Note: the PDK is modified. The flow below ran on IHP SG13G2 with a modified .lib file, in which the cells' delays, pin capacitances and power were randomly rescaled. The results are therefore not those of the original IHP SG13G2. The other PDK files (.lef, .gds, wire RC) are unchanged.

**src/rtl/muldiv_unit.sv**
```systemverilog
// Iterative signed/unsigned multiply/divide unit with HI/LO result registers.
// Shift-add multiply, restoring divide, one bit per cycle plus a sign-fix cycle.
module muldiv_unit #(
  parameter int WIDTH = 32,
  parameter int CNT_W = $clog2(WIDTH) + 1
) (
  input  logic             clk,
  input  logic             rst_n,
  input  logic             start,
  input  logic [2:0]       op,
  input  logic [WIDTH-1:0] a,
  input  logic [WIDTH-1:0] b,
  input  logic             cancel,
  output logic             busy,
  output logic             done,
  output logic [WIDTH-1:0] hi,
  output logic [WIDTH-1:0] lo
);

  typedef enum logic [1:0] {
    IDLE,
    CALC,
    FIX
  } state_t;

  localparam logic [2:0] OP_MTHI = 3'b100;
  localparam logic [2:0] OP_MTLO = 3'b101;
  localparam logic [CNT_W-1:0] LAST = CNT_W'(WIDTH - 1);

  state_t state, state_nx;

  logic [CNT_W-1:0]   cnt;
  logic [2*WIDTH-1:0] acc;
  logic [WIDTH-1:0]   dvs;
  logic               is_div;
  logic               neg_s;
  logic               neg_r;

  logic               md_op;
  logic               sgn;
  logic [WIDTH-1:0]   ua;
  logic [WIDTH-1:0]   ub;

  logic [WIDTH:0]     msum;
  logic [WIDTH:0]     dtry;
  logic [2*WIDTH-1:0] mul_nx;
  logic [2*WIDTH-1:0] div_nx;
  logic [2*WIDTH-1:0] prod;
  logic [WIDTH-1:0]   qf;
  logic [WIDTH-1:0]   rf;

  assign md_op = ~op[2];
  assign sgn   = ~op[0];
  assign ua    = (sgn && a[WIDTH-1]) ? -a : a;
  assign ub    = (sgn && b[WIDTH-1]) ? -b : b;

  // multiply: acc = {partial, multiplier}, LSB of acc selects the add
  assign msum   = {1'b0, acc[2*WIDTH-1:WIDTH]}
                + {1'b0, (acc[0] ? dvs : {WIDTH{1'b0}})};
  assign mul_nx = {msum, acc[WIDTH-1:1]};

  // divide: acc = {remainder, dividend/quotient}, trial on shifted rem
  assign dtry   = acc[2*WIDTH-1:WIDTH-1] - {1'b0, dvs};
  assign div_nx = dtry[WIDTH]
                ? {acc[2*WIDTH-2:0], 1'b0}
                : {dtry[WIDTH-1:0], acc[WIDTH-2:0], 1'b1};

  assign prod = neg_s ? -acc : acc;
  assign qf   = neg_s ? -acc[WIDTH-1:0] : acc[WIDTH-1:0];
  assign rf   = neg_r ? -acc[2*WIDTH-1:WIDTH] : acc[2*WIDTH-1:WIDTH];

  assign busy = (state != IDLE);

  always_ff @(posedge clk or negedge rst_n) begin
    if (!rst_n) state <= IDLE;
    else        state <= state_nx;
  end

  always_comb begin
    state_nx = state;
    unique case (state)
      IDLE: if (start && md_op) state_nx = CALC;
      CALC: begin
        if (cancel)           state_nx = IDLE;
        else if (cnt == LAST) state_nx = FIX;
      end
      FIX:     state_nx = IDLE;
      default: state_nx = IDLE;
    endcase
  end

  always_ff @(posedge clk or negedge rst_n) begin
    if (!rst_n) begin
      cnt    <= '0;
      acc    <= '0;
      dvs    <= '0;
      is_div <= 1'b0;
      neg_s  <= 1'b0;
      neg_r  <= 1'b0;
      hi     <= '0;
      lo     <= '0;
      done   <= 1'b0;
    end else begin
      done <= 1'b0;
      unique case (state)
        IDLE: begin
          if (start) begin
            unique case (1'b1)
              md_op: begin
                cnt    <= '0;
                is_div <= op[1];
                neg_s  <= sgn & (a[WIDTH-1] ^ b[WIDTH-1]);
                neg_r  <= sgn & op[1] & a[WIDTH-1];
                acc    <= {{WIDTH{1'b0}}, (op[1] ? ua : ub)};
                dvs    <= op[1] ? ub : ua;
              end
              (op == OP_MTHI): hi <= a;
              (op == OP_MTLO): lo <= a;
              default: ;
            endcase
          end
        end
        CALC: begin
          if (!cancel) begin
            acc <= is_div ? div_nx : mul_nx;
            cnt <= cnt + CNT_W'(1);
          end
        end
        FIX: begin
          if (!cancel) begin
            done <= 1'b1;
            if (is_div) begin
              hi <= rf;
              lo <= qf;
            end else begin
              hi <= prod[2*WIDTH-1:WIDTH];
              lo <= prod[WIDTH-1:0];
            end
          end
        end
        default: ;
      endcase
    end
  end

endmodule
```
**config.mk**
```make
export PLATFORM = ihp-sg13g2
export DESIGN_NAME = muldiv_unit
export DESIGN_NICKNAME = d
export VERILOG_FILES = /design/src/rtl/muldiv_unit.sv
export SDC_FILE = /design/constraint.sdc
export NUM_CORES = 1
export LEC_CHECK = 0
export ABC_AREA = 1
export BUFFER_PORTS_ARGS = -buffer_cell sg13g2_buf_4
export CORE_MARGIN = 24
export CORE_UTILIZATION = 53
export CTS_CLUSTER_DIAMETER = 100
export CTS_CLUSTER_SIZE = 7
export DETAILED_ROUTE_END_ITERATION = 10
export GPL_TIMING_DRIVEN = 0
export LIB_FILES = /design/modified/sg13g2_stdcell_typ_1p20V_25C.lib
export PLACE_DENSITY = 0.79
export SLEW_MARGIN = 20
export SYNTH_ARGS = -nofsm -noshare
export SYNTH_HDL_FRONTEND = slang
export SYNTH_SLANG_ARGS = --single-unit
```
**constraint.sdc**
```tcl
create_clock -name clk -period 6.3 [get_ports clk]
set_input_delay 1.89 -clock clk [delete_from_list [all_inputs] [get_ports clk]]
set_output_delay 1.89 -clock clk [all_outputs]
set_load 0.005 [all_outputs]
```
**ihp-sg13g2_excerpts/config.mk**
```make
# Excerpt of ihp-sg13g2/config.mk
# A value set with ?= is a default, which the design's own settings replace.
export DONT_USE_CELLS += \
sg13g2_lgcp_1 \
sg13g2_sighold \
sg13g2_slgcp_1 \
sg13g2_dfrbp_2
export IO_PLACER_V ?= Metal2
export IO_PLACER_H ?= Metal3
export MIN_ROUTING_LAYER    ?= Metal2
export MAX_ROUTING_LAYER    ?= Metal5
```
**ihp-sg13g2_excerpts/tech.lef**
```lef
# Excerpt of ihp-sg13g2/lef/sg13g2_tech.lef
LAYER Metal2
  TYPE ROUTING ;
  DIRECTION VERTICAL ;
  PITCH 0.48 ;
  WIDTH 0.20 ;
END Metal2
LAYER Metal3
  TYPE ROUTING ;
  DIRECTION HORIZONTAL ;
  PITCH 0.42 ;
  WIDTH 0.20 ;
END Metal3
LAYER Metal4
  TYPE ROUTING ;
  DIRECTION VERTICAL ;
  PITCH 0.48 ;
  WIDTH 0.20 ;
END Metal4
LAYER Metal5
  TYPE ROUTING ;
  DIRECTION HORIZONTAL ;
  PITCH 0.42 ;
  WIDTH 0.20 ;
END Metal5
# Excerpt of ihp-sg13g2/lef/sg13g2_stdcell.lef
SITE CoreSite
  CLASS CORE ;
  SIZE 0.48 BY 3.78 ;
END CoreSite
```
**ihp-sg13g2_excerpts/setRC.tcl**
```tcl
# Excerpt of ihp-sg13g2/setRC.tcl
# Resistance in kohm and capacitance in pF, per um of wire. Final timing uses extracted values instead.
set_layer_rc -layer Metal2 -resistance 2.53519E-03 -capacitance 1.69121E-04
set_layer_rc -layer Metal3 -resistance 1.54329E-03 -capacitance 1.82832E-04
set_layer_rc -layer Metal4 -resistance 6.31424E-04 -capacitance 1.66454E-04
set_layer_rc -layer Metal5 -resistance 6.84051E-04 -capacitance 8.57431E-05
set_wire_rc -signal -resistance 2.07259E-03 -capacitance 1.73072E-04
set_wire_rc -clock -resistance 2.48603E-03 -capacitance 1.44812E-04
```
**ihp-sg13g2_excerpts/modified/cells.lib**
```liberty
/* modified .lib: these are not the original PDK's values */
/* An excerpt, not the whole library; the values are the modified ones that the flow read. Cells:
   for some kinds of gate, the type with the most instances after synthesis of run 1. Some cells of
   the worst setup path after synthesis of run 1 are included. Delay tables are given for some arcs
   of that path, cut to the rows and columns near its slews and loads. Of an arc's conditions, only
   those that set its delay on the path are kept. The other tables are samples, cut to their first
   index points. Everything else is left out. */
/* /design/modified/sg13g2_stdcell_typ_1p20V_25C.lib (modified) */
library (sg13g2_stdcell_typ_1p20V_25C) {
  delay_model : table_lookup;
  capacitive_load_unit (1,pf);
  leakage_power_unit : "1pW";
  time_unit : "1ns";
  voltage_unit : "1V";
  input_threshold_pct_fall : 50;
  input_threshold_pct_rise : 50;
  nom_voltage : 1.2;
  output_threshold_pct_fall : 50;
  output_threshold_pct_rise : 50;
  slew_lower_threshold_pct_fall : 20;
  slew_lower_threshold_pct_rise : 20;
  slew_upper_threshold_pct_fall : 80;
  slew_upper_threshold_pct_rise : 80;
  power_lut_template (POWER_7x7ds1) {
    variable_1 : input_transition_time;
    variable_2 : total_output_net_capacitance;
  }
  lu_table_template (TIMING_DELAY_7x7ds1) {
    variable_1 : input_net_transition;
    variable_2 : total_output_net_capacitance;
  }
  power_lut_template (passive_POWER_7x1ds1) {
    variable_1 : input_transition_time;
  }
  cell (sg13g2_a21oi_1) {
    area : 9.072;
    cell_leakage_power : 109.898;
    pin (Y) {
      direction : "output";
      function : "!((A1*A2)+B1)";
      timing () {
        related_pin : "A1";
        timing_sense : negative_unate;
        timing_type : combinational;
        cell_fall (TIMING_DELAY_7x7ds1) {
          index_1 ("0.0186, 0.0966, 0.174");
          index_2 ("0.001, 0.0234");
          values ( \
            "0.0315898, 0.107422", \
            "0.0549061, 0.14103", \
            "0.069493, 0.170589" \
          );
        }
      }
      internal_power () {
        related_pin : "B1";
        rise_power (POWER_7x7ds1) {
          index_1 ("0.0186, 0.0966, 0.174");
          index_2 ("0.001, 0.0234");
          values ( \
            "0.00326307, 0.00391413", \
            "0.00317658, 0.00355201", \
            "0.00340066, 0.00344063" \
          );
        }
      }
    }
    pin (A1) {
      direction : "input";
      capacitance : 0.00343587;
      rise_capacitance : 0.00340395;
      fall_capacitance : 0.00346779;
    }
    pin (A2) {
      direction : "input";
      capacitance : 0.00347642;
      rise_capacitance : 0.00352923;
      fall_capacitance : 0.0034236;
    }
    pin (B1) {
      direction : "input";
      capacitance : 0.00328125;
      rise_capacitance : 0.00336163;
      fall_capacitance : 0.00320088;
    }
  }
  cell (sg13g2_and3_1) {
    area : 12.7008;
    cell_leakage_power : 142.262;
    pin (X) {
      direction : "output";
      function : "(A*B*C)";
      timing () {
        related_pin : "A";
        timing_sense : positive_unate;
        timing_type : combinational;
        cell_rise (TIMING_DELAY_7x7ds1) {
          index_1 ("0.0186, 0.0966");
          index_2 ("0.001, 0.0234, 0.039");
          values ( \
            "0.0961934, 0.177094, 0.224134", \
            "0.130219, 0.211665, 0.259014" \
          );
        }
      }
    }
    pin (A) {
      direction : "input";
      capacitance : 0.00355001;
      rise_capacitance : 0.00354004;
      fall_capacitance : 0.00355996;
    }
    pin (B) {
      direction : "input";
      capacitance : 0.00352017;
      rise_capacitance : 0.00357914;
      fall_capacitance : 0.00346121;
    }
    pin (C) {
      direction : "input";
      capacitance : 0.00353147;
      rise_capacitance : 0.00360725;
      fall_capacitance : 0.00345569;
    }
  }
  cell (sg13g2_buf_1) {
    area : 7.2576;
    cell_leakage_power : 76.1187;
    pin (X) {
      direction : "output";
      function : "A";
    }
    pin (A) {
      direction : "input";
      capacitance : 0.00276134;
      rise_capacitance : 0.00279713;
      fall_capacitance : 0.00272554;
    }
  }
  cell (sg13g2_buf_4) {
    area : 14.5152;
    pin (X) {
      direction : "output";
      function : "A";
      timing () {
        related_pin : "A";
        timing_sense : positive_unate;
        timing_type : combinational;
        cell_fall (TIMING_DELAY_7x7ds1) {
          index_1 ("0.0186, 0.0966, 0.174");
          index_2 ("0.001, 0.0936");
          values ( \
            "0.0618202, 0.12538", \
            "0.0988466, 0.163404", \
            "0.12328, 0.189903" \
          );
        }
      }
    }
    pin (A) {
      direction : "input";
      capacitance : 0.00451662;
      rise_capacitance : 0.00470822;
      fall_capacitance : 0.00432503;
    }
  }
  cell (sg13g2_dfrbpq_1) {
    area : 48.9888;
    cell_leakage_power : 265.468;
    pin (Q) {
      direction : "output";
      function : "IQ";
      timing () {
        related_pin : "CLK";
        timing_sense : non_unate;
        timing_type : rising_edge;
        cell_rise (TIMING_DELAY_7x7ds1) {
          index_1 ("0.0186, 0.0966");
          index_2 ("0.001, 0.0234");
          values ( \
            "0.162564, 0.230418", \
            "0.201638, 0.27009" \
          );
        }
      }
    }
    pin (CLK) {
      direction : "input";
      capacitance : 0.00301895;
      rise_capacitance : 0.00323659;
      fall_capacitance : 0.00276504;
      internal_power () {
        rise_power (passive_POWER_7x1ds1) {
          index_1 ("0.0186, 0.0966");
          values ( \
            "0.0149132, 0.0143917" \
          );
        }
      }
    }
    pin (D) {
      direction : "input";
      capacitance : 0.00154739;
      rise_capacitance : 0.00153639;
      fall_capacitance : 0.00155839;
    }
    pin (RESET_B) {
      direction : "input";
      capacitance : 0.00554446;
      rise_capacitance : 0.00555528;
      fall_capacitance : 0.00553543;
    }
    ff (IQ,IQN) {
      clear : "RESET_B'";
      clocked_on : "CLK";
      next_state : "D";
    }
  }
  cell (sg13g2_inv_1) {
    area : 5.4432;
    cell_leakage_power : 44.7323;
    pin (Y) {
      direction : "output";
      function : "!(A)";
      timing () {
        related_pin : "A";
        timing_sense : negative_unate;
        timing_type : combinational;
        cell_fall (TIMING_DELAY_7x7ds1) {
          index_1 ("0.174, 0.3294, 0.6408");
          index_2 ("0.001, 0.0234");
          values ( \
            "0.05948, 0.179236", \
            "0.0754824, 0.239351", \
            "0.0974282, 0.328149" \
          );
        }
      }
      internal_power () {
        related_pin : "A";
        rise_power (POWER_7x7ds1) {
          index_1 ("0.0186, 0.0966, 0.174");
          index_2 ("0.001, 0.0234");
          values ( \
            "0.00230792, 0.00296785", \
            "0.00230724, 0.00260049", \
            "0.00258613, 0.00251583" \
          );
        }
      }
    }
    pin (A) {
      direction : "input";
      capacitance : 0.00389973;
      rise_capacitance : 0.00397011;
      fall_capacitance : 0.00382937;
    }
  }
  cell (sg13g2_nand2_1) {
    area : 7.2576;
    cell_leakage_power : 47.1224;
    pin (Y) {
      direction : "output";
      function : "!(A*B)";
    }
    pin (A) {
      direction : "input";
      capacitance : 0.00303023;
      rise_capacitance : 0.00307402;
      fall_capacitance : 0.00298643;
    }
    pin (B) {
      direction : "input";
      capacitance : 0.00312703;
      rise_capacitance : 0.00325083;
      fall_capacitance : 0.00300321;
    }
  }
  cell (sg13g2_nand2_2) {
    area : 10.8864;
    pin (Y) {
      direction : "output";
      function : "!(A*B)";
      timing () {
        related_pin : "A";
        timing_sense : negative_unate;
        timing_type : combinational;
        cell_fall (TIMING_DELAY_7x7ds1) {
          index_1 ("0.174, 0.3294");
          index_2 ("0.001, 0.0468");
          values ( \
            "0.0701329, 0.238778", \
            "0.0885492, 0.304404" \
          );
        }
      }
    }
    pin (A) {
      direction : "input";
      capacitance : 0.0058712;
      rise_capacitance : 0.00596843;
      fall_capacitance : 0.00577398;
    }
    pin (B) {
      direction : "input";
      capacitance : 0.00599879;
      rise_capacitance : 0.00624993;
      fall_capacitance : 0.00574765;
    }
  }
  cell (sg13g2_nor2_1) {
    area : 7.2576;
    cell_leakage_power : 63.8511;
    pin (Y) {
      direction : "output";
      function : "!(A+B)";
    }
    pin (A) {
      direction : "input";
      capacitance : 0.0040441;
      rise_capacitance : 0.0040062;
      fall_capacitance : 0.00408201;
    }
    pin (B) {
      direction : "input";
      capacitance : 0.00388235;
      rise_capacitance : 0.00398038;
      fall_capacitance : 0.0037843;
    }
  }
  cell (sg13g2_nor2b_1) {
    area : 9.072;
    pin (Y) {
      direction : "output";
      function : "!(A+!B_N)";
      timing () {
        related_pin : "B_N";
        timing_sense : positive_unate;
        timing_type : combinational;
        cell_rise (TIMING_DELAY_7x7ds1) {
          index_1 ("0.0966, 0.174, 0.3294");
          index_2 ("0.001, 0.0234");
          values ( \
            "0.127569, 0.286752", \
            "0.153657, 0.313058", \
            "0.190769, 0.351134" \
          );
        }
      }
    }
    pin (A) {
      direction : "input";
      capacitance : 0.00388823;
      rise_capacitance : 0.00398652;
      fall_capacitance : 0.00378994;
    }
    pin (B_N) {
      direction : "input";
      capacitance : 0.00301369;
      rise_capacitance : 0.00305385;
      fall_capacitance : 0.00297353;
    }
  }
  cell (sg13g2_o21ai_1) {
    area : 9.072;
    cell_leakage_power : 110.177;
    pin (Y) {
      direction : "output";
      function : "!((A1+A2)*B1)";
      timing () {
        related_pin : "B1";
        timing_sense : negative_unate;
        timing_type : combinational;
        when : "(!A1 * A2)";
        cell_rise (TIMING_DELAY_7x7ds1) {
          index_1 ("0.0186, 0.0966, 0.174");
          index_2 ("0.001, 0.0234, 0.039");
          values ( \
            "0.0353853, 0.140215, 0.210804", \
            "0.0674892, 0.198796, 0.270919", \
            "0.0843916, 0.247658, 0.325689" \
          );
        }
      }
    }
    pin (A1) {
      direction : "input";
      capacitance : 0.00445045;
      rise_capacitance : 0.00457272;
      fall_capacitance : 0.00432817;
    }
    pin (A2) {
      direction : "input";
      capacitance : 0.00440959;
      rise_capacitance : 0.00465635;
      fall_capacitance : 0.00416283;
    }
    pin (B1) {
      direction : "input";
      capacitance : 0.00423671;
      rise_capacitance : 0.0043555;
      fall_capacitance : 0.00411792;
    }
  }
  cell (sg13g2_or2_1) {
    area : 9.072;
    cell_leakage_power : 106.852;
    pin (X) {
      direction : "output";
      function : "(A+B)";
      timing () {
        related_pin : "A";
        timing_sense : positive_unate;
        timing_type : combinational;
        cell_rise (TIMING_DELAY_7x7ds1) {
          index_1 ("0.0186, 0.0966");
          index_2 ("0.001, 0.0234");
          values ( \
            "0.0586214, 0.127235", \
            "0.0972716, 0.166429" \
          );
        }
      }
    }
    pin (A) {
      direction : "input";
      capacitance : 0.00254281;
      rise_capacitance : 0.00253308;
      fall_capacitance : 0.00255254;
    }
    pin (B) {
      direction : "input";
      capacitance : 0.00236603;
      rise_capacitance : 0.00241943;
      fall_capacitance : 0.00231263;
    }
  }
  cell (sg13g2_xnor2_1) {
    area : 14.5152;
    cell_leakage_power : 142.18;
    pin (Y) {
      direction : "output";
      function : "!(A^B)";
    }
    pin (A) {
      direction : "input";
      capacitance : 0.0062964;
      rise_capacitance : 0.00633358;
      fall_capacitance : 0.00625923;
    }
    pin (B) {
      direction : "input";
      capacitance : 0.00569891;
      rise_capacitance : 0.00572276;
      fall_capacitance : 0.00567505;
    }
  }
  cell (sg13g2_xor2_1) {
    area : 14.5152;
    pin (X) {
      direction : "output";
      function : "(A^B)";
      timing () {
        related_pin : "B";
        timing_sense : positive_unate;
        timing_type : combinational;
        when : "!A";
        cell_rise (TIMING_DELAY_7x7ds1) {
          index_1 ("0.0186, 0.0966, 0.174");
          index_2 ("0.001, 0.0234");
          values ( \
            "0.0688701, 0.187079", \
            "0.0976819, 0.217889", \
            "0.117271, 0.237548" \
          );
        }
      }
    }
    pin (A) {
      direction : "input";
      capacitance : 0.0064347;
      rise_capacitance : 0.00651129;
      fall_capacitance : 0.00635811;
    }
    pin (B) {
      direction : "input";
      capacitance : 0.00575188;
      rise_capacitance : 0.00584278;
      fall_capacitance : 0.00566098;
    }
  }
}
```
# results with the modified .lib
# After elaboration in Yosys (flattened, before gate mapping)
# Cells that the tools add are included.
# op_classes
addsub	8
n_eq_ne	13
muxes	34
bitwise_logic	6
n_reduce_logical	12
# ops
op	n
$mux W32	15
$mux W64	6
$neg A32 Y32	4
$pmux W32 S2	2
$pmux W64 S2	1
$neg A64 Y64	1
$add A32 B32 Y33	1
$sub A33 B32 Y33	1
$mux W6	3
$ne A2 B2 Y1 const B	7
$pmux W6 S2	1
$reduce_and A4 Y1	3
$add A6 B1 Y6 const B	1
$eq A3 B3 Y1 const B	2
$eq A6 B5 Y1 const B	1
$mux W2	3
$reduce_bool A2 Y1	3
$pmux W2 S2	1
$and A1 B1 Y1	3
$logic_and A1 B1 Y1	3
$ne A3 B3 Y1 const B	1
$reduce_and A3 Y1	1
$eq A2 B1 Y1 const B	1
$eq A2 B2 Y1 const B	1
5 further kinds	7
# word_totals
reg_bits	172
in_bits	71
out_inout_bits	66
wordCells	83

# Depth between registers and ports, before layout
# Gate-level depths: netlist of run 1.
# depth
depth_word	7
mapped_depth	43
mapped_depth_nobuf	41

# Worst setup path before layout of run 1
# Ideal clock, no wire load.
# synth_path
path_kind	input -> register
start	input a[0]
end	register acc[29]
arrival_time_ns	4.939
path_slack_ns	1.229
cell_stages	25
path_buffers	1
path_cell_list	buf_4 nor3_2 nand3b_1 nor2_1 nand2_1 nor3_2 nand2_1 nor2_1 nand2_1 nor3_1 nand2_2 nor3_1 inv_1 nor3_1 nand2_2 nor3_1 nor2b_1 nand2b_1 nor4_2 nor2_1 a21oi_1 xor2_1 a21oi_1 o21ai_1 a22oi_1
# synth_between
elab_chain_len	6
# synth_rtl
element	line	rtl
start: declaration	11	input logic [WIDTH-1:0] a,
$neg A32 Y32	54	assign ua = (sgn && a[WIDTH-1]) ? -a : a;
$mux W32	54	
$mux W32	114	acc <= {{WIDTH{1'b0}}, (op[1] ? ua : ub)};
$mux W64	108	unique case (1'b1)
$mux W64	107	if (start) begin
$pmux W64 S2	105	unique case (state)
end signal: assignment	114	
end signal: assignment	125	acc <= is_div ? div_nx : mul_nx;
end: declaration	33	logic [2*WIDTH-1:0] acc;
# Every way passes these cells. The select of a mux whose other input is x is not followed.
# A chain may end at the register's enable or synchronous reset.

# Worst setup path after layout of run 1
# layout_path
start	input a[2]
end	register acc[28]
# Same word-level chain as after synthesis.

# Cells and area after synthesis of run 1, for the excerpt's cell types
# synth_cells_by_type
cell	n	area_um2
a21oi_1	430	3901.0
inv_1	321	1747.3
nor2_1	225	1633.0
nand2_1	176	1277.3
dfrbpq_1	172	8426.1
o21ai_1	165	1496.9
buf_1	146	1059.6
xnor2_1	105	1524.1
xor2_1	31	450.0
nand2_2	17	185.1
nor2b_1	14	127.0
and3_1	6	76.2
or2_1	3	27.2
buf_4	2	29.0
other types (19)	314	3396.8
all cells	2127	25356.5

# Cell delays on the worst setup path before layout of run 1
# Ideal clock, no wire load.
# synth_launch
path_kind	input -> register
input_arrival_ns	1.8900
# synth_arcs
cell	arc	edge_in_out	in_slew_ns	output_load_pF	cell_delay_ns
buf_4	A to X	fall to fall	0.0000	0.0203	0.0662
nor3_2	C to Y	fall to rise	0.0296	0.0106	0.1128
nand3b_1	B to Y	rise to fall	0.1248	0.0068	0.1460
nor2_1	B to Y	fall to rise	0.1075	0.0070	0.1210
nand2_1	A to Y	rise to fall	0.1095	0.0143	0.1443
nor3_2	C to Y	fall to rise	0.1201	0.0070	0.1243
nand2_1	A to Y	rise to fall	0.1151	0.0068	0.1002
nor2_1	B to Y	fall to rise	0.0771	0.0070	0.1100
nand2_1	A to Y	rise to fall	0.1035	0.0076	0.1018
nor3_1	C to Y	fall to rise	0.0795	0.0100	0.1889
nand2_2	A to Y	rise to fall	0.2024	0.0109	0.1118
nor3_1	C to Y	fall to rise	0.0854	0.0080	0.1692
inv_1	A to Y	rise to fall	0.1751	0.0038	0.0743
nor3_1	C to Y	fall to rise	0.0531	0.0100	0.1780
nand2_2	A to Y	rise to fall	0.1992	0.0109	0.1112
nor3_1	C to Y	fall to rise	0.0848	0.0070	0.1589
nor2b_1	B_N to Y	rise to rise	0.1621	0.0073	0.1944
nand2b_1	B to Y	rise to fall	0.0963	0.0139	0.1421
nor4_2	D to Y	fall to rise	0.1131	0.0106	0.1807
nor2_1	B to Y	rise to fall	0.1914	0.0121	0.1300
a21oi_1	B1 to Y	fall to rise	0.0976	0.0058	0.0819
xor2_1	B to X	rise to rise	0.0692	0.0081	0.1252
a21oi_1	A1 to Y	rise to fall	0.0867	0.0041	0.0638
o21ai_1	B1 to Y	fall to rise	0.0476	0.0035	0.0602
a22oi_1	B2 to Y	rise to fall	0.1101	0.0016	0.0522
# synth_path_end
arrival_time_ns	4.9394
t_required_ns	6.1686
path_slack_ns	1.2292

# results with the modified .lib
==> impl_results.md, run 1 <==
* Distinct cells, synth at 33
* Post-synth top area share at 33.2%
* Outcome: finished, violations left
* DRT Wirelength at 80.6 mm
* Root buffer cell: buf_8
* Chip Width at 267 µm
* Fin. Hold Viols at 0
* Io pins at between 100 and 150
* Std cell rows at 57
* Worst-path cell chain: buf_4, nor3_2, nand3b_1, nor2_1, nand2_1, nor3_2, nand2_1, nor2_1, nand2_1, nor3_1, nand2_2, nor3_1, inv_1, nor3_1, nand2_2, nor3_1, nor2b_1, nand2b_1, nor4_2, nor2_1, a21oi_1, xnor2_1, o21ai_1, a22oi_1
* Crit path largest cell delay at about 0.25 ns
* Final setup fails at 0
* Setup tns final at 0 ns
* Critical Path RT at 6.57 ns
* Final Max Slew Viols at 0
* Critical path depth in cells at 24
* Largest net degree at the start of global routing at 17
* Reg area at between 8000 and 9000 µm²
* Mapped cell area at 25,400 µm²
* DR DRC count at 0
* First-pass GRT wire length at 117 mm
* Post-place setup slack at about 0.59 ns
* Number of global-route vias before repair at 15,400
* CP max FO at 4
* CTS tree: built
* Pins over their fanout limit at 1
* Clock buffer depth at 3
* HP Class: reg -> reg
* Setup Skew at 0.00931 ns
* Reg-to-Reg Start: acc[0]
* Synth top area cells: dfrbpq_1, a21oi_1, inv_1, nor2_1, xnor2_1
* Hold_ws at around 0.31 ns
* Multi-input combinational cell area at between 10,000 and 15,000 µm²
* H-tree Lvls at 5
* Sequential-to-total area share from yosys stat at between 30% and 40%
* Max Cap Viol at 0
* P&R area growth vs syn at 17.8%
* Yosys warning count at 1
* GPL Wtd Cong at 0.546
* Nets at 2,520
* Critical Path End Type: flop
* Cell Count, Final, Fillers Out at 2,459
* Yosys reg bits at 172
* Power Density at 241 nW/µm²
* Post-synth top flop: dfrbpq_1
* DP Wirelength at 66.7 mm
* Die ar. at 71,200 µm²
* Final period utilization at between 80% and 90%
* Syn_nets at ~2,200
* Tap cells at 0
* Fmax at 184 MHz
* Violated checks: max-fanout violations
* First DRT Iteration DRCs at 1,842
* Filler instances at 2,508
* Vias/cell at 6.94
* RSZ-0062 raised after global routing: no
* Gr ovfl total at 0
* Post-CTS setup buffers at 0
* Cts bufs inserted at 49
* Hold Path Cell Cnt at 2
* Worst hold start: hi[9]
* Cells after Synth at 2,127
* Critical path arrival at 5.71 ns
* Worst setup SP type: primary input
* Clock sinks at ~170
* Reg clk slew, reported paths at 0.03 ns
* Cell family with most CP delay: simple AND/OR/NAND/NOR gates
* Slew headroom at 77.7%
* Clk Latency, worst-skew pair at 0.41 ns
* DR pass1 iterations at 5
* Peak supply drop at 7660 µV
* # hold bufs at CTS at 0
* Post-CTS Resized at 0
* Post-route ant nets at 0
* Worst-margin pin slew at 0.558 ns
* Core area at 47,100 µm²
* Cell mode on critical path: nor3_1
* Worst setup path start: a[2]
* Final core utilization at 63.5%
* Placed cell count at 2,398
* Die height at 267 µm
* Synth area leader: dfrbpq_1
* Mean area per synthesized cell at 11.9 µm²
* Fin crit period at 5.45 ns
* WL/cell at about 33 µm
* CP max-delay cell: nor3_1
* Setup ws final at 0.854 ns
* Diode count at 0
* WS Path Type: in -> reg
* Crit path buf inv count at 2
* PortBufs at 128
* Reg2Reg Depth at 36
* Share of layout cells above drive strength 1 at 10.3%
* Total Routing Usage GR at ~14%
* Initial antenna violation count at 0
* Initial Util at 53.9%
* Lkg Pwr at 1.15 µW
* Via Count at 17,100
-- through the flow --
step	power, µW	area (µm²)
6_report	7210	29900
5_1_grt	7480	29900
4_1_cts	7130	29900
3_5_place_dp	5660	28300
3_3_place_gp	5490	27200
2_1_floorplan	4750	25400
-- final timing paths --
kind	endpoint	slack (ns)
worst min-delay path	hi[9]	0.31
worst min register to register	hi[9]	0.31
max in group asynchronous	lo[14]	2.91
worst max-delay path	acc[28]	0.85
min in group asynchronous	lo[0]	2.08
worst max register to register	hi[20]	1.40
-- worst min-delay path: cells and delay by family (launching register included) --
kind	cells	cell delay [ns]
compound gates	1	0.05
buf+inv	1	0.04
flops	1	0.19
-- layer usage --
layer	wire (µm)	GRT usage, %
Metal5	696	0.0526
Metal4	11800	2.54
Metal3	34400	22.2
Metal2	33800	34.4
-- layout make-up --
cell class	instances	share of cell area [%]
Timing Repair Buffer	271	9.69
Clock buffer	61	5.40
Buffer	165	4.28
Inverter	324	5.93
Multi-Input combinational cell	1466	46.5
Sequential cell	172	28.2
-- synthesized netlist by cell type, types with 13 or more instances --
| library cell | instances |
|---|---|
| nand2_2 | 17 |
| o21ai_1 | 165 |
| nor3_1 | 43 |
| a21oi_1 | 430 |
| buf_2 | 16 |
| nor2_2 | 13 |
| nand3_1 | 25 |
| xor2_1 | 31 |
| inv_1 | 321 |
| nor2b_1 | 14 |
| dfrbpq_1 | 172 |
| nand2_1 | 176 |
| buf_1 | 146 |
| a21o_1 | 27 |
| xnor2_1 | 105 |
| a22oi_1 | 138 |
| nand2b_1 | 14 |
| nor2_1 | 225 |
-- cell families after synthesis --
logic type | after synthesis | synth area share (%)
flip-flops | 172 | 33.2
XOR/XNOR | 136 | 7.79
AO/OA/AOI/OAI | 768 | 29.0
AND/OR/NAND/NOR | 562 | 17.9
buffers and inverters | 489 | 12.0
-- report_power, final --
group | switching (µW) | internal (µW)
combinational | 1750 | 1300
clock | 431 | 1030
sequential | 151 | 2540
-- cell usage in the layout, fill, tap and decap left out, drive strengths merged --
cell | Yosys | final
or2 | 3 | 3
nor2 | 238 | 238
nor2b | 14 | 14
inv | 324 | 324
nand3b | 5 | 5
nand2 | 193 | 193
o21ai | 165 | 165
nor3 | 47 | 47
buf | 165 | 497
and3 | 7 | 7
a221oi | 3 | 3
nand2b | 14 | 14
dfrbpq | 172 | 172
nor4 | 6 | 6
a21oi | 435 | 435
a22oi | 138 | 138
a21o | 27 | 27
xnor2 | 105 | 105
xor2 | 31 | 31
nand4 | 5 | 5
and2 | 5 | 5
nand3 | 25 | 25
-- flip-flops by register name, summed over array words and instances, names as in the netlist --
register,flops
acc,64
dvs,32
hi,32
lo,32
cnt,6
state,2
done,1
is_div,1
neg_r,1
neg_s,1
Power figures use the tool's default switching activity.
==> run 2: changes to the inputs <==
--- a/config.mk
+++ b/config.mk
@@ -6,7 +6,7 @@
 export NUM_CORES = 1
 export LEC_CHECK = 0
 export ABC_AREA = 1
-export BUFFER_PORTS_ARGS = -buffer_cell sg13g2_buf_4
+export BUFFER_PORTS_ARGS = -buffer_cell sg13g2_buf_1
 export CORE_MARGIN = 24
 export CORE_UTILIZATION = 53
 export CTS_CLUSTER_DIAMETER = 100
@@ -15,6 +15,7 @@
 export GPL_TIMING_DRIVEN = 0
 export LIB_FILES = /design/modified/sg13g2_stdcell_typ_1p20V_25C.lib
 export PLACE_DENSITY = 0.79
+export RECOVER_POWER = 50
 export SLEW_MARGIN = 20
 export SYNTH_ARGS = -nofsm -noshare
 export SYNTH_HDL_FRONTEND = slang
# results with the modified .lib
==> run 2 against run 1 <==
Compared with the run above: the flow still finishes with violations (max-fanout violations); cell count about the same; sequential share of layout area rose by 0.91 points; wire length is 0.33% higher; sequential cell count stayed put; register-to-register slack lost 0.03 ns; global-route usage increased by 0.11 points; critical path type unchanged; largest cell class unchanged.
==> impl_results.md, run 2 (synthesized netlist as in run 1, its figures left out) <==
* Final core utilization at 61.5% (-2.0 points)
* Metal2 Track Usage GR at 34.5% (+0.11 points)
* GPL Wtd Cong at 0.534 (-2.2%)
* Fin. Hold Viols at 0 (unchanged)
* Max Cap Viol at 0 (unchanged)
* Initial antenna violation count at 0 (unchanged)
* Fin crit period at 5.66 ns (+0.216 ns)
* Int Pwr at 4770 µW (-2.2%)
* GR Util Metal3 at 22.0% (-0.26 points)
* Std cell rows at 57 (unchanged)
* PortBufs at 128 (unchanged)
* Diode count at 0 (unchanged)
* Max FFs per register at 64 (unchanged)
* CTS tree: built
* HP Class: reg -> reg
* Slew headroom at 79.8% (+2.0 points)
* Total Routing Usage GR at 14.5% (+0.11 points)
* DP Wirelength at 66.6 mm (-0.12%)
* Critical Path RT at 6.56 ns (about the same)
* Worst-path cell chain: buf_1, nor3_2, nand3b_1, nor2_1, nand2_1, nor3_2, nand2_1, nor2_1, nand2_1, nor3_1, nand2_2, nor3_1, inv_1, nor3_1, nand2_2, nor3_1, nor2b_1, nand2b_1, nor4_2, nor2_1, a21oi_1, xnor2_1, o21ai_1, a22oi_1
* Setup Skew at 0.0111 ns (+0.00178 ns)
* Fmax at 177 MHz (-3.8%)
* Worst setup path start: a[2]
* DR pass1 iterations at 5 (unchanged)
* P&R area growth vs syn at 14.1%
* First DRT Iteration DRCs at 1,951 (+5.9%)
* Critical path arrival at 5.92 ns (+0.21 ns)
* Power after layout at 7100 µW (-1.6%)
* Post-place setup slack at 0.419 ns (-0.175 ns)
* Io pins at 137 (unchanged)
* Gr busiest metal: Metal2
* CP max FO at 4 (unchanged)
* Most common cell after layout, fill and taps aside: a21oi_1
* Die height at 267 µm (unchanged)
* First-pass GRT wire length at 118 mm (+0.64%)
* Power Density at 245 nW/µm² (+1.6%)
* Final Max Slew Viols at 0 (unchanged)
* Total net switching power at 2330 µW (-0.24%)
* Top reg by flops: acc
* Largest net degree at the start of global routing at 17 (unchanged)
* Reg-to-Reg Start: acc[0]
* Post-route ant nets at 0 (unchanged)
* Clk pwr share at 20.7% (+0.4 points)
* # hold bufs at CTS at 0 (unchanged)
* DRT Wirelength at 80.9 mm (+0.33%)
* Net Sw Frac at 32.8% (+0.44 points)
* Reg clk slew, reported paths at 0.03 ns (about the same)
* Post-CTS setup buffers at 0 (unchanged)
* H-tree Lvls at 5 (unchanged)
* Gr ovfl total at 0 (unchanged)
* Highest-count cells in the layout ignoring fill and taps: a21oi_1, buf_1, inv_1, nor2_1, nand2_1
* Cell Count, Final, Fillers Out at 2,458 (-0.041%)
* CP max-delay cell: nor3_1
* Initial Util at 53.9% (unchanged)
* Clock sinks at 172 (unchanged)
* Cts bufs inserted at 49 (unchanged)
* Number of global-route vias before repair at 15,600 (+1.5%)
* Clock buffer depth at 3 (unchanged)
* WL/cell at 32.9 µm (+0.37%)
* WS Path Type: in -> reg
* Post-CTS Resized at 0 (unchanged)
* Nets at 2,519 (-0.040%)
* Pins over their fanout limit at 1 (unchanged)
* Sequential power share at 37.8% (+0.4 points)
* Core area at 47,100 µm² (unchanged)
* Clk Latency, worst-skew pair at 0.41 ns (about the same)
* Power share of the combinational group at 41.5% (-0.9 points)
* Crit path largest cell delay at 0.24 ns (about the same)
* Worst setup SP type: primary input
* RSZ-0062 raised after global routing: no
* Share of layout cells above drive strength 1 at 5.13% (-5.2 points)
* Grt Metal4 use at 3.22% (+0.69 points)
* Cell mode on critical path: nor3_1
* Die ar. at 71,200 µm² (unchanged)
* Vias/cell at 6.96 (+0.26%)
* Critical Path End Type: flop
* Cell family with most CP delay: simple AND/OR/NAND/NOR gates
* Chip Width at 267 µm (unchanged)
* Setup ws final at 0.638 ns (-0.216 ns)
* Peak supply drop at 8760 µV (+14%)
* Worst hold start: lo[20]
* Worst-margin pin slew at 0.507 ns (-0.0514 ns)
* Final setup fails at 0 (unchanged)
* Violated checks: max-fanout violations
* Placed cell count at 2,397 (-0.042%)
* DR DRC count at 0 (unchanged)
* Root buffer cell: buf_8
* Final period utilization at 89.9% (+3.4 points)
* Via Count at 17,100 (+0.22%)
* Outcome: finished, violations left
* Tap cells at 0 (unchanged)
* Crit path buf inv count at 2 (unchanged)
* Lkg Pwr at 1.19 µW (+3.7%)
* Setup tns final at 0 ns (unchanged)
## run 2: path summary, 6_finish.rpt
kind,endpoint,slack (ns),cells past startpoint
max,acc[28],0.64,24
min,lo[20],0.31,2
max reg2reg,hi[19],1.37,37
min reg2reg,lo[20],0.31,2
max in group asynchronous,acc[47],3.44,5
min in group asynchronous,lo[3],2.19,3
## run 2: power by group through the flow
| stage | Sequential, µW | Combinational (µW) | Clock, µW |
|---|---|---|---|
| 2_1_floorplan | 2660 | 2090 | 0 |
| 3_3_place_gp | 2720 | 2680 | 0 |
| 3_5_place_dp | 2700 | 2850 | 0 |
| 4_1_cts | 2680 | 2880 | 1460 |
| 5_1_grt | 2700 | 3160 | 1510 |
| 6_report | 2680 | 2950 | 1470 |
## run 2: per-stage QoR
step,hold WS [ns],cell area [µm²]
6_report,0.305,28900
5_1_grt,0.322,28900
4_1_cts,0.307,28900
3_5_place_dp,0.298,27300
3_3_place_gp,0.298,26300
2_1_floorplan,0.283,25400
## run 2: worst register-to-register path: cells and delay by family (launching register included)
family,cells,stage delay [ns]
xor gates and xnor gates,1,0.11
buffers and inverters,4,0.47
and+or+nand+nor,28,3.61
AOI/OAI and AO/OA,4,0.37
DFF,1,0.23
## run 2: cell type report
| type | count | area, µm² |
|---|---|---|
| Clock buffer | 61 | 1610 |
| Inverter | 324 | 1770 |
| Sequential cell | 172 | 8430 |
| Timing Repair Buffer | 270 | 1960 |
| Buffer | 165 | 1280 |
| Fill cell | 2580 | 18100 |
| Multi-Input combinational cell | 1466 | 13900 |
## run 2: per-layer routing
layer,share of wire (%),wire length (µm)
Metal3,42,34100
Metal5,0.66,531
Metal2,42,33900
Metal4,15,12400
==> run 3: changes to the inputs <==
--- a/config.mk
+++ b/config.mk
@@ -14,6 +14,7 @@
 export DETAILED_ROUTE_END_ITERATION = 10
 export GPL_TIMING_DRIVEN = 0
 export LIB_FILES = /design/modified/sg13g2_stdcell_typ_1p20V_25C.lib
+export MAX_ROUTING_LAYER = Metal4
 export PLACE_DENSITY = 0.79
 export RECOVER_POWER = 50
 export SLEW_MARGIN = 20
# results with the modified .lib
==> run 3 against run 2 <==
Compared with the run above: worst setup slack worse by 0.025 ns; worst hold slack is essentially flat; sequential share of layout area unchanged; the run still ends with max-fanout violations unresolved; fmax decreased by 0.44%; non-clock buffer count unchanged.
==> impl_results.md, run 3 (synthesized netlist as in run 1, its figures left out) <==
* DP Wirelength at 66.6 mm (unchanged)
* Clock buffer depth at 3 (unchanged)
* RSZ-0062 raised after global routing: no
* GPL Wtd Cong at 0.665 (+25%)
* Initial antenna violation count at 0 (unchanged)
* Max Cap Viol at 0 (unchanged)
* Die ar. at 71,200 µm² (unchanged)
* P&R area growth vs syn at 14.1% (unchanged)
* FF-to-FF setup slack at 1.36 ns (about the same)
* Reg2reg end: hi[20]
* Fin crit period at 5.69 ns (+0.0250 ns)
* Setup ws final at 0.613 ns (-0.0250 ns)
* Number of global-route vias before repair at 15,700 (+0.56%)
* Root buffer cell: buf_8
* Std cell rows at 57 (unchanged)
* Post-place setup slack at 0.419 ns (unchanged)
* Vias/cell at 6.98 (+0.32%)
* Chip Width at 267 µm (unchanged)
* Critical Path End Type: flop
* Fmax at 176 MHz (-0.44%)
* Power Density at 245 nW/µm² (about the same)
* Worst setup SP type: primary input
* Die height at 267 µm (unchanged)
* DR pass1 iterations at 6 (+1)
* Hold Path Cell Cnt at 2 (unchanged)
* H-tree Lvls at 5 (unchanged)
* Post-CTS Resized at 0 (unchanged)
* CP max FO at 4 (unchanged)
* Hold_ws at 0.305 ns (+0.000183 ns)
* WS Path Type: in -> reg
* Share of layout cells above drive strength 1 at 5.13% (unchanged)
* Worst hold start: lo[20]
* Pins over their fanout limit at 1 (unchanged)
* Tap cells at 0 (unchanged)
* Reg-to-Reg Start: acc[0]
* Most common cell after layout, fill and taps aside: a21oi_1
* Final setup fails at 0 (unchanged)
* Final period utilization at 90.3% (+0.40 points)
* Setup Skew at 0.00958 ns (-0.00151 ns)
* Reg clk slew, reported paths at 0.03 ns (about the same)
* WL/cell at 32.9 µm (about the same)
* Worst-margin pin slew at 0.507 ns (+0.000193 ns)
* Outcome: finished, violations left
* Total Routing Usage GR at 20.1% (+5.5 points)
* Fin. Hold Viols at 0 (unchanged)
* Lkg Pwr at 1.19 µW (unchanged)
* # hold bufs at CTS at 0 (unchanged)
* Initial Util at 53.9% (unchanged)
* Clock sinks at 172 (unchanged)
* Diode count at 0 (unchanged)
* Post-route ant nets at 0 (unchanged)
* Cts bufs inserted at 49 (unchanged)
* Cell Count, Final, Fillers Out at 2,458 (unchanged)
* Via Count at 17,200 (+0.32%)
* Nets at 2,519 (unchanged)
* Highest-count cells in the layout ignoring fill and taps: a21oi_1, buf_1, inv_1, nor2_1, nand2_1
* Final Max Slew Viols at 0 (unchanged)
* Largest net degree at the start of global routing at 17 (unchanged)
* Gr ovfl total at 0 (unchanged)
* Hold Path Sink: lo[20]
* Clk Latency, worst-skew pair at 0.40 ns (about the same)
* Critical path arrival at 5.95 ns (+0.03 ns)
* Post-CTS setup buffers at 0 (unchanged)
* Core area at 47,100 µm² (unchanged)
* DR DRC count at 0 (unchanged)
* Top reg by flops: acc
* CTS tree: built
* Filler instances at 2,580 (unchanged)
* Slew headroom at 79.8% (about the same)
* First DRT Iteration DRCs at 1,853 (-5.0%)
* Peak supply drop at 8920 µV (+1.8%)
* Worst setup path start: a[2]
* Reg2Reg Depth at 36 (-2.7%)
* Max FFs per register at 64 (unchanged)
* HP Class: reg -> reg
* DRT Wirelength at 80.9 mm (about the same)
* Placed cell count at 2,397 (unchanged)
* Violated checks: max-fanout violations
* Critical Path RT at 6.56 ns (about the same)
* First-pass GRT wire length at 118 mm (about the same)
* Io pins at 137 (unchanged)
* PortBufs at 128 (unchanged)
## run 3: cell counts in the layout (fill, tap and decap cells not counted)
Identical to the previous run, type by type.
## run 3: worst max-delay path: stages
cell and delay (ns):
buf_1 0.14, nor3_2 0.24, nand3b_1 0.21, nor2_1 0.15
nand2_1 0.18, nor3_2 0.14, nand2_1 0.12, nor2_1 0.13
nand2_1 0.13, nor3_1 0.23, nand2_2 0.15, nor3_1 0.23
inv_1 0.10, nor3_1 0.23, nand2_2 0.15, nor3_1 0.21
nor2b_1 0.22, nand2b_1 0.18, nor4_2 0.22, nor2_1 0.18
a21oi_1 0.10, xnor2_1 0.11, o21ai_1 0.21, a22oi_1 0.08
## run 3: how the worst max path moves through the flow
stage,endpoint,slack (ns),cells past startpoint
3_5_place_dp,acc[29],0.42,25
3_3_place_gp,acc[45],-0.24,1
5_1_grt,acc[29],0.28,25
4_1_cts,acc[29],0.81,25
6_report,acc[28],0.61,24
2_1_floorplan,acc[29],1.23,25
## run 3: area by class of cell
cell class / instances / area, µm² / share of cell area (%)
multi-input cells: 1466 / 13900 / 48.0
plain buffers: 165 / 1280 / 4.42
inverters: 324 / 1770 / 6.13
flip-flops and latches: 172 / 8430 / 29.1
clock buffers: 61 / 1610 / 5.57
repair buffers: 270 / 1960 / 6.77
## run 3: metal layers
layer	track usage (%)	wire length, µm	share of wire, %	vias up
Metal2	34.3	33500	41	7801
Metal4	3.47	12900	16	0
Metal3	22.0	34500	43	1533
Metal5	-	0	0	-
Metal1	-	-	-	7821
## run 3: stage by stage
| step | utilization, % | TNS (ns) | area [µm²] | total power [µW] |
|---|---|---|---|---|
| 2_1_floorplan | - | 0 | 25400 | 4750 |
| 3_3_place_gp | 55.9 | -28.17 | 26300 | 5400 |
| 3_5_place_dp | 58.1 | 0 | 27300 | 5550 |
| 4_1_cts | 61.5 | 0 | 28900 | 7010 |
| 5_1_grt | 61.5 | 0 | 28900 | 7370 |
| 6_report | 61.5 | 0 | 28900 | 7100 |
## run 3: report_power, final
group / total, µW / switching [µW] / internal (µW)
logic: 2950 / 1750 / 1200
clock network: 1470 / 438 / 1030
registers: 2680 / 142 / 2540
total: 7100 / 2330 / 4770
